**config.mk**
```make
export PLATFORM = ihp-sg13g2
export DESIGN_NAME = seg7_scan_ctrl
export DESIGN_NICKNAME = d
export VERILOG_FILES = /design/src/rtl/seg7_pkg.sv /design/src/rtl/seg7_hex_decode.sv /design/src/rtl/seg7_scan_ctrl.sv
export SDC_FILE = /design/constraint.sdc
export NUM_CORES = 1
export LEC_CHECK = 0
export BUFFER_PORTS_ARGS = -buffer_cell sg13g2_buf_2
export CAP_MARGIN = 10
export CORE_ASPECT_RATIO = 0.75
export CORE_MARGIN = 20
export CORE_UTILIZATION = 60
export CTS_CLUSTER_SIZE = 6
export DETAILED_ROUTE_END_ITERATION = 16
export PLACE_DENSITY = 0.95
export SYNTH_ARGS = -nofsm -noshare
export SYNTH_HDL_FRONTEND = slang
export SYNTH_SLANG_ARGS = --single-unit
export TNS_END_PERCENT = 50
```
**constraint.sdc**
```tcl
create_clock -name clk -period 3.1 [get_ports clk]
set_input_delay 0 -clock clk [delete_from_list [all_inputs] [get_ports clk]]
set_output_delay 0 -clock clk [all_outputs]
set_load 0.1 [all_outputs]
```
**src/rtl/seg7_pkg.sv**
```systemverilog
// Shared constants for the seven-segment scan controller: register map,
// hex glyph table (active-low a..g) and the blank pattern.
package seg7_pkg;

    localparam logic [1:0] ADDR_DATA  = 2'd0;
    localparam logic [1:0] ADDR_DP    = 2'd1;
    localparam logic [1:0] ADDR_CTRL  = 2'd2;
    localparam logic [1:0] ADDR_BLINK = 2'd3;

    localparam logic [7:0] SEG_BLANK = 8'hFF;

    // Segments a..g in bits 0..6, a cleared bit lights the segment.
    localparam logic [6:0] HEX_SEG [16] = '{
        7'h40, 7'h79, 7'h24, 7'h30, 7'h19, 7'h12, 7'h02, 7'h78,
        7'h00, 7'h10, 7'h08, 7'h03, 7'h46, 7'h21, 7'h06, 7'h0E
    };

    function automatic logic [31:0] byte_merge(
        input logic [31:0] old_val,
        input logic [31:0] new_val,
        input logic [3:0]  be
    );
        logic [31:0] mask;
        mask = {{8{be[3]}}, {8{be[2]}}, {8{be[1]}}, {8{be[0]}}};
        return (old_val & ~mask) | (new_val & mask);
    endfunction

endpackage

```
**src/rtl/seg7_hex_decode.sv**
```systemverilog
// Combinational hex nibble to active-low segment decoder; dp drives bit 7.
module seg7_hex_decode
    import seg7_pkg::*;
(
    input  logic [3:0] nibble,
    input  logic       dp,
    output logic [7:0] seg
);

    assign seg = {~dp, HEX_SEG[nibble]};

endmodule

```
**src/rtl/seg7_scan_ctrl.sv**
```systemverilog
// Multiplexed seven-segment scanner with DATA/DP/CTRL/BLINK registers.
// Per-digit blinking is only built when SEG7_BLINK_EN is defined.
module seg7_scan_ctrl
    import seg7_pkg::*;
#(
    parameter int DIGITS    = 8,
    parameter int SCAN_DIV  = 100000,
    parameter int BLINK_DIV = 64
) (
    input  logic              clk,
    input  logic              rst,
    input  logic [1:0]        PrAddr,
    input  logic [31:0]       PrWD,
    input  logic [3:0]        PrBE,
    input  logic              IOWrite,
    output logic [31:0]       PrRD,
    output logic [7:0]        seg7_seg,
    output logic [DIGITS-1:0] seg7_select
);

    localparam int DATA_W = 4 * DIGITS;
    localparam int PRE_W  = $clog2(SCAN_DIV);
    localparam int IDX_W  = (DIGITS > 1) ? $clog2(DIGITS) : 1;
    localparam logic [PRE_W-1:0] PRE_LAST = PRE_W'(SCAN_DIV - 1);
    localparam logic [IDX_W-1:0] IDX_LAST = IDX_W'(DIGITS - 1);

    logic [DATA_W-1:0] data_reg;
    logic [DIGITS-1:0] dp_reg;
    logic              enable;
    logic [PRE_W-1:0]  pre_cnt;
    logic [IDX_W-1:0]  idx;
    logic [31:0]       wr_val;
    logic              pre_wrap;
    logic              digit_blank;
    logic [7:0]        digit_seg;

`ifdef SEG7_BLINK_EN
    localparam int BC_W = (BLINK_DIV > 1) ? $clog2(BLINK_DIV) : 1;
    localparam logic [BC_W-1:0] BC_LAST = BC_W'(BLINK_DIV - 1);

    logic [DIGITS-1:0] blink_reg;
    logic [BC_W-1:0]   blink_cnt;
    logic              blink_off;

    assign digit_blank = blink_off & blink_reg[idx];
`else
    assign digit_blank = 1'b0;
`endif

    always_comb begin
        PrRD = '0;
        case (PrAddr)
            ADDR_DATA:  PrRD = 32'(data_reg);
            ADDR_DP:    PrRD = 32'(dp_reg);
            ADDR_CTRL:  PrRD = 32'(enable);
`ifdef SEG7_BLINK_EN
            ADDR_BLINK: PrRD = 32'(blink_reg);
`endif
            default:    PrRD = '0;
        endcase
    end

    // The read mux already selects the addressed register, so it doubles as the merge source.
    assign wr_val = byte_merge(PrRD, PrWD, PrBE);

    always_ff @(posedge clk) begin
        if (!rst) begin
            data_reg  <= '0;
            dp_reg    <= '0;
            enable    <= 1'b0;
`ifdef SEG7_BLINK_EN
            blink_reg <= '0;
`endif
        end else if (IOWrite) begin
            case (PrAddr)
                ADDR_DATA:  data_reg  <= DATA_W'(wr_val);
                ADDR_DP:    dp_reg    <= DIGITS'(wr_val);
                ADDR_CTRL:  enable    <= wr_val[0];
`ifdef SEG7_BLINK_EN
                ADDR_BLINK: blink_reg <= DIGITS'(wr_val);
`endif
                default: ;
            endcase
        end
    end

    assign pre_wrap = (pre_cnt == PRE_LAST);

    always_ff @(posedge clk) begin
        if (!rst || !enable) begin
            pre_cnt <= '0;
            idx     <= '0;
        end else if (pre_wrap) begin
            pre_cnt <= '0;
            idx     <= (idx == IDX_LAST) ? '0 : idx + IDX_W'(1);
        end else begin
            pre_cnt <= pre_cnt + PRE_W'(1);
        end
    end

`ifdef SEG7_BLINK_EN
    // Blink phase restarts visible whenever the display is disabled.
    always_ff @(posedge clk) begin
        if (!rst || !enable) begin
            blink_cnt <= '0;
            blink_off <= 1'b0;
        end else if (pre_wrap && idx == IDX_LAST) begin
            if (blink_cnt == BC_LAST) begin
                blink_cnt <= '0;
                blink_off <= ~blink_off;
            end else begin
                blink_cnt <= blink_cnt + BC_W'(1);
            end
        end
    end
`endif

    seg7_hex_decode u_hex_decode (
        .nibble (data_reg[{idx, 2'b00} +: 4]),
        .dp     (dp_reg[idx]),
        .seg    (digit_seg)
    );

    always_ff @(posedge clk) begin
        if (!rst || !enable) begin
            seg7_seg    <= SEG_BLANK;
            seg7_select <= '1;
        end else begin
            seg7_seg    <= digit_blank ? SEG_BLANK : digit_seg;
            seg7_select <= ~(DIGITS'(1) << idx);
        end
    end

endmodule

```
==> flow_summary_export.csv, run 1 <==
group,metric,value,unit
status,status,"finished with violations",
status,violations,"fanout limit",
synth,syn-instance-count,399,
timing,rsz0062_at_grt,"false",
final_layout,multiInputGateArea,3410,µm²
die,nWellTaps,0,
power_and_ir_drop,power_switching,346,µW
timing,worst_clock_skew,0.00530,ns
die,dieArea,23500,µm²
setup_path,r2r_start,"idx[0]$_SDFFE_PP0P_",
drt,wl_per_cell,28.2,µm
drt,finalWirelength,16900,µm
power_and_ir_drop,power.leakage,240,nW
final_layout,finalCoreUtilization,78.0,%
global_routing,track_usage,9.99,%
global_routing,grtUsagemetal2,25.8,%
power_and_ir_drop,power_frac_seq,62.7,%
timing,fin_setup_tns,0,ns
power_and_ir_drop,p_int,1.79,mW
drt,first_pass_iters,4,
final_layout,largest_reg_flops,32,
clocking,cts_sinks,77,
timing,final_max_slew_viol_count,0,
power_and_ir_drop,switching_share,16.2,%
power_and_ir_drop,ir_drop,4.24,mV
placed_design,dpl_worst_slack,1.29,ns
setup_path,crit_type,"reg2reg",
final_layout,area_delta_synth_final,24.9,%
synth,ys_ff_latch,77,
global_routing,grt-busiest-layer,"Metal2",
timing,slew_headroom,79.2,%
setup_path,cp-start-kind,"register",
drt,drt_iter0_markers,170,
global_routing,grtUsagemetal3,14.8,%
min_path,min_path_cells,5,
setup_path,cp.required,3.31,ns
min_path,min_to,"enable$_SDFFE_PN0P_",
drt,wl_metal3,6980,µm
global_routing,grt_pass1_wl,25800,µm
die,die_w,171,µm
placed_design,io_buffers,88,
setup_path,path_max_fanout,8,
placed_design,hpwl,11800,µm
timing,post-route-period-util,61.0,%
synth,ys_types,35,
placed_design,dpl-instance-area,8770,µm²
setup_path,worstPathCellList,"buf_1 -> buf_1 -> mux4_1 -> mux2_1 -> buf_1 -> xor2_1 -> mux2_1 -> o21ai_1",
clocking,cts-root-buf,"buf_4",
die,start_util,62.5,%
timing,final_hold_viol_count,0,
drt,wl_metal4,941,µm
drt,wl_metal2,8980,µm
timing,tightest_slew,0.521,ns
power_and_ir_drop,p_per_area,223,nW/µm²
clocking,cts_tree,"built",
final_layout,final_area,9590,µm²
drt,avgViaCountPerCell,5.82,
synth,ys.flop_type,"dfrbpq_1",
synth,ys_seq_area_share,49.1,%
final_layout,nets,641,
job,maxCapViolCount,0,
timing,setup_ws,1.21,ns
min_path,hold_path.class,"in2reg",
clocking,clock_path_buffers,2,
clocking,cts_setup_buffers,0,
die,die_h,138,µm
global_routing,use_metal4,0.688,%
clocking,cts.htree.levels,4,
setup_path,crit_path_end_kind,"register",
drt,drc,0,
placed_design,gp_congestion,0.572,
clocking,cts_inserted_buffers,17,
timing,max_freq,529,MHz
setup_path,ff2ff_path_depth,8,
clocking,clkTransAtPathRegs,0.03,ns
power_and_ir_drop,p_clk_share,30.8,%
setup_path,cp_common_cell,"buf_1",
drt,vias,3500,
final_layout,drive_gt1_share,18.3,%
timing,whs,0.0533,ns
min_path,hold_start,"PrAddr[0]",
final_layout,fillCellCount,463,
global_routing,antenna_found_initial,0,
setup_path,worst_ep_arrival_time,2.10,ns
timing,finalCriticalPeriod,1.89,ns
global_routing,grt_pass1_vias,3508,
power_and_ir_drop,p_comb_share,6.5,%
synth,avgSynthCellArea,19.2,µm²
timing,setup_violations,0,
die,pin_count,89,
die,core,12300,µm²
final_layout,antennaDiodeCount,0,
setup_path,cp_slowest_stage_delay,0.32,ns
setup_path,slowest_stage,"buf_1",
timing,drv_fanout,1,
setup_path,rr_endpoint,"seg7_seg[0]$_SDFF_PP1_",
drt,ant_nets,0,
final_layout,ff_latch_area,3770,µm²
die,core.rowCount,25,
setup_path,r2r_slack,1.21,ns
global_routing,grt-ovfl-total,0,
synth,yosysWarnings,1,
synth,syn_area,7680,µm²
global_routing,grt_max_degree,17,
clocking,clkLatencyLatePin,0.34,ns
-- power by group through the flow --
stage	combinational (mW)	clock (mW)	sequential (mW)
detailed placement	0.112	0	1.35
global route	0.148	0.708	1.34
global placement	0.109	0	1.35
finish	0.139	0.657	1.34
CTS	0.132	0.660	1.34
floorplan	0.0777	0	1.35
-- through the flow --
step / total power [mW] / cells
6_report: 2.13 / 601
5_1_grt: 2.19 / 601
4_1_cts: 2.13 / 601
3_5_place_dp: 1.46 / 556
3_3_place_gp: 1.46 / 556
2_1_floorplan: 1.43 / 475
-- how the worst max path moves through the flow --
| stage | cells after the start | from | endpoint |
|---|---|---|---|
| 6_report | 8 | idx[0]$_SDFFE_PP0P_ | seg7_seg[0]$_SDFF_PP1_ |
| 5_1_grt | 8 | idx[0]$_SDFFE_PP0P_ | seg7_seg[0]$_SDFF_PP1_ |
| 4_1_cts | 8 | idx[0]$_SDFFE_PP0P_ | seg7_seg[0]$_SDFF_PP1_ |
| 3_5_place_dp | 8 | idx[0]$_SDFFE_PP0P_ | seg7_seg[0]$_SDFF_PP1_ |
| 3_3_place_gp | 8 | idx[0]$_SDFFE_PP0P_ | seg7_seg[0]$_SDFF_PP1_ |
| 2_1_floorplan | 7 | PrAddr[0] | data_reg[6]$_SDFFE_PN0P_ |
-- synth_stat cells, types with 2 or more instances --
cell	n	area, µm²
a21oi_1	15	136
and2_1	69	626
buf_1	11	79.8
buf_16	3	136
buf_2	11	99.8
buf_4	3	43.5
buf_8	3	70.8
dfrbpq_1	77	3770
inv_1	11	59.9
mux2_1	57	1030
mux4_1	10	381
nand2_1	23	167
nand2_2	2	21.8
nand2b_1	11	99.8
nand3_1	11	99.8
nand4_1	4	43.5
nor2_1	25	181
nor2b_1	4	36.3
nor3_1	4	36.3
nor4_1	2	21.8
o21ai_1	11	99.8
or3_1	2	25.4
xnor2_1	9	131
xor2_1	10	145
-- worst max-delay path, delay by kind of cell, from the launching register on --
family / cells / cell delay [ns]
flops: 1 / 0.25
buf+inv: 3 / 0.70
compound gates: 1 / 0.09
mux: 3 / 0.59
xor+xnor: 1 / 0.13
-- final cells by class --
type	count	area share, %
clock inverters	3	0.170
repair buffers	137	14.4
flip-flops and latches	77	39.3
multi-input cells	279	35.6
tie cells	77	5.83
inverters	11	0.624
clock buffers	17	4.09
-- cells by family (layout without fill, tap and decap cells) --
family,after synthesis,after routing,share of synthesized area (%)
buffers and inverters,42,168,6.38
flip-flops,77,77,49.1
AND/OR/NAND/NOR,164,164,18.8
other,1,77,0.0945
AO/OA/AOI/OAI,29,29,3.57
multiplexers,67,67,18.4
XOR/XNOR,19,19,3.59
-- per-layer routing --
metal / up-vias / part of all wire [%]
Metal1: 1734 / -
Metal4: 2 / 5.6
Metal3: 141 / 41
Metal2: 1623 / 53
Metal5: - / 0.17
-- repair_timing --
| item | CTS | global route |
|---|---|---|
| hold buffers | 25 | 0 |
| endpoints found under the hold margin | 26 | 0 |
| resized for setup | 0 | 0 |
-- layout by cell type (no fill, tap or decap), types with 2 or more instances in the layout --
cell type	instances
buf_2	88
dfrbpq_1	77
tiehi	77
and2_1	69
mux2_1	57
nor2_1	25
dlygate4sd3_1	25
buf_1	24
nand2_1	23
buf_8	16
a21oi_1	15
inv_1	14
nand2b_1	11
nand3_1	11
o21ai_1	11
xor2_1	10
mux4_1	10
xnor2_1	9
nor2b_1	4
nor3_1	4
nand4_1	4
nor4_1	2
nand2_2	2
or3_1	2
Note: power is estimated with default switching activity, not from simulation.
==> inputs of run 2 (changes only) <==
CORE_UTILIZATION = 51   (was 60)
PLACE_DENSITY = 0.9   (was 0.95)
clock period = 1.7 ns   (was 3.1 ns; I/O delays follow)
==> run 2 against run 1 <==
The flow still finishes with violations (fanout limit). Worst hold slack improved by 0.043 ns. Cell area rose by 4.0%. Sequential share of layout area decreased by 1.5 points. Clock power rose to 3.1 times the previous value. First-iteration DRC count fell by 5.3%. Critical path type unchanged. Highest routed layer is now Metal4.
==> flow_summary_export.csv, run 2 (synthesis results as in run 1) <==
group,metric,value,unit
status,status,"finished with violations",
status,violations,"fanout limit",
drt,top_layer_used,"Metal4",
global_routing,grt_pass1_wl,24700,µm
die,core,14400,µm²
drt,wl_metal3,6880,µm
clocking,cts-root-buf,"buf_8",
timing,post-route-period-util,96.4,%
die,die_h,146,µm
power_and_ir_drop,finalPower,4.71,mW
setup_path,cp_slowest_stage_delay,0.33,ns
final_layout,nets,645,
die,pin_count,89,
setup_path,critPathTopFamily,"multiplexers",
drt,drc,0,
timing,finalCriticalPeriod,1.64,ns
die,start_util,53.3,%
min_path,hold_path.class,"in2reg",
timing,fin_setup_tns,0,ns
setup_path,slowest_stage,"dfrbpq_1",
drt,avgViaCountPerCell,5.67,
final_layout,largest_reg_flops,32,
clocking,cts_setup_buffers,0,
clocking,cts_sinks,77,
placed_design,dpl-instance-area,8800,µm²
setup_path,cp.required,1.86,ns
global_routing,grt_pass1_vias,3569,
job,maxCapViolCount,0,
timing,setup_violations,0,
drt,wl_metal4,498,µm
global_routing,antenna_found_initial,0,
final_layout,final_common_cell,"buf_2",
global_routing,track_usage,8.29,%
clocking,clkLatencyLatePin,0.29,ns
die,nWellTaps,0,
die,core.rowCount,27,
drt,wl_metal2,8950,µm
drt,first_pass_iters,4,
die,die_w,182,µm
clocking,cts_inserted_buffers,17,
drt,ant_nets,0,
drt,wl_per_cell,27.0,µm
final_layout,drive_gt1_share,18.3,%
setup_path,crit_type,"reg2reg",
timing,max_freq,610,MHz
final_layout,area_delta_synth_final,29.9,%
placed_design,hpwl,11900,µm
timing,rsz0062_at_grt,"false",
global_routing,grt-ovfl-total,0,
setup_path,crit_path_end_kind,"register",
setup_path,critical_path_buf_inv_count,1,
drt,vias,3432,
setup_path,worstPathCellList,"buf_1 -> mux4_1 -> mux2_1 -> nand2b_1 -> mux2_1 -> o21ai_1",
placed_design,dpl_worst_slack,0.178,ns
setup_path,worst_ep_arrival_time,1.80,ns
clocking,cts_tree,"built",
final_layout,antennaDiodeCount,0,
timing,setup_ws,0.0608,ns
timing,tightest_slew,0.371,ns
die,dieArea,26600,µm²
timing,final_max_slew_viol_count,0,
placed_design,gp_congestion,0.563,
setup_path,cp_common_cell,"mux2_1",
final_layout,final_cell_mix,"89 x buf_2, 77 x dfrbpq_1, 77 x tiehi",
clocking,clock_path_buffers,2,
placed_design,io_buffers,88,
final_layout,final_area,9980,µm²
power_and_ir_drop,p_per_area,472,nW/µm²
clocking,clkTransAtPathRegs,0.03,ns
global_routing,grt_max_degree,17,
timing,final_hold_viol_count,0,
timing,slew_headroom,85.2,%
timing,drv_fanout,1,
timing,worst_clock_skew,0.00491,ns
power_and_ir_drop,ir_drop,11.9,mV
setup_path,cp-start-kind,"register",
power_and_ir_drop,power.leakage,354,nW
drt,drt_iter0_markers,161,
drt,finalWirelength,16300,µm
clocking,cts.htree.levels,4,
setup_path,path_max_fanout,8,
## run 2: area by class of cell
class	instances	area [µm²]
Inverter	11	59.9
Sequential cell	77	3770
Clock buffer	17	749
Tie cell	77	559
Multi-Input combinational cell	279	3410
Timing Repair Buffer	141	1410
Clock inverter	3	16.3
Fill cell	632	4430
## run 2: routing by layer
| metal | track usage (%) | up-vias |
|---|---|---|
| Metal1 | - | 1736 |
| Metal2 | 21.9 | 1603 |
| Metal3 | 12.3 | 93 |
| Metal4 | 0.102 | 0 |
| Metal5 | 0 | - |
## run 2: repair_timing
| item | 4_1_cts | 5_1_grt |
|---|---|---|
| resized for setup | 0 | 0 |
| hold endpoints to repair | 27 | 0 |
| hold buffers | 25 | 0 |
## run 2: worst paths after layout
path | to | cells after the start | slack [ns] | from
worst max register to register | seg7_seg[6]$_SDFF_PP1_ | 6 | 0.06 | idx[0]$_SDFFE_PP0P_
worst min register to register | pre_cnt[0]$_SDFF_PP0_ | 1 | 0.32 | pre_cnt[0]$_SDFF_PP0_
worst max-delay path | seg7_seg[6]$_SDFF_PP1_ | 6 | 0.06 | idx[0]$_SDFFE_PP0P_
worst min-delay path | data_reg[7]$_SDFFE_PN0P_ | 4 | 0.1 | PrWD[7]
## run 2: worst register-to-register path: cells and delay by family (launching register included)
family | cells | stage delay [ns]
muxes | 3 | 0.67
DFF | 1 | 0.33
buffers and inverters | 1 | 0.25
and+or+nand+nor | 1 | 0.17
AOI/OAI and AO/OA | 1 | 0.09
## run 2: where the power goes
| part | total (mW) | switching, mW | internal, mW |
|---|---|---|---|
| sequential | 2.44 | 0.0144 | 2.43 |
| combinational | 0.252 | 0.131 | 0.121 |
| clock | 2.01 | 0.598 | 1.41 |
| total | 4.71 | 0.744 | 3.96 |
## run 2: metrics by stage
stage,hold slack (ns),util [%],cells
after floorplan,0.197,-,475
after global placement,0.264,61.1,560
after detailed placement,0.267,61.1,560
after CTS,0.0859,69.3,605
after global routing,0.102,69.3,605
final,0.0967,69.3,605
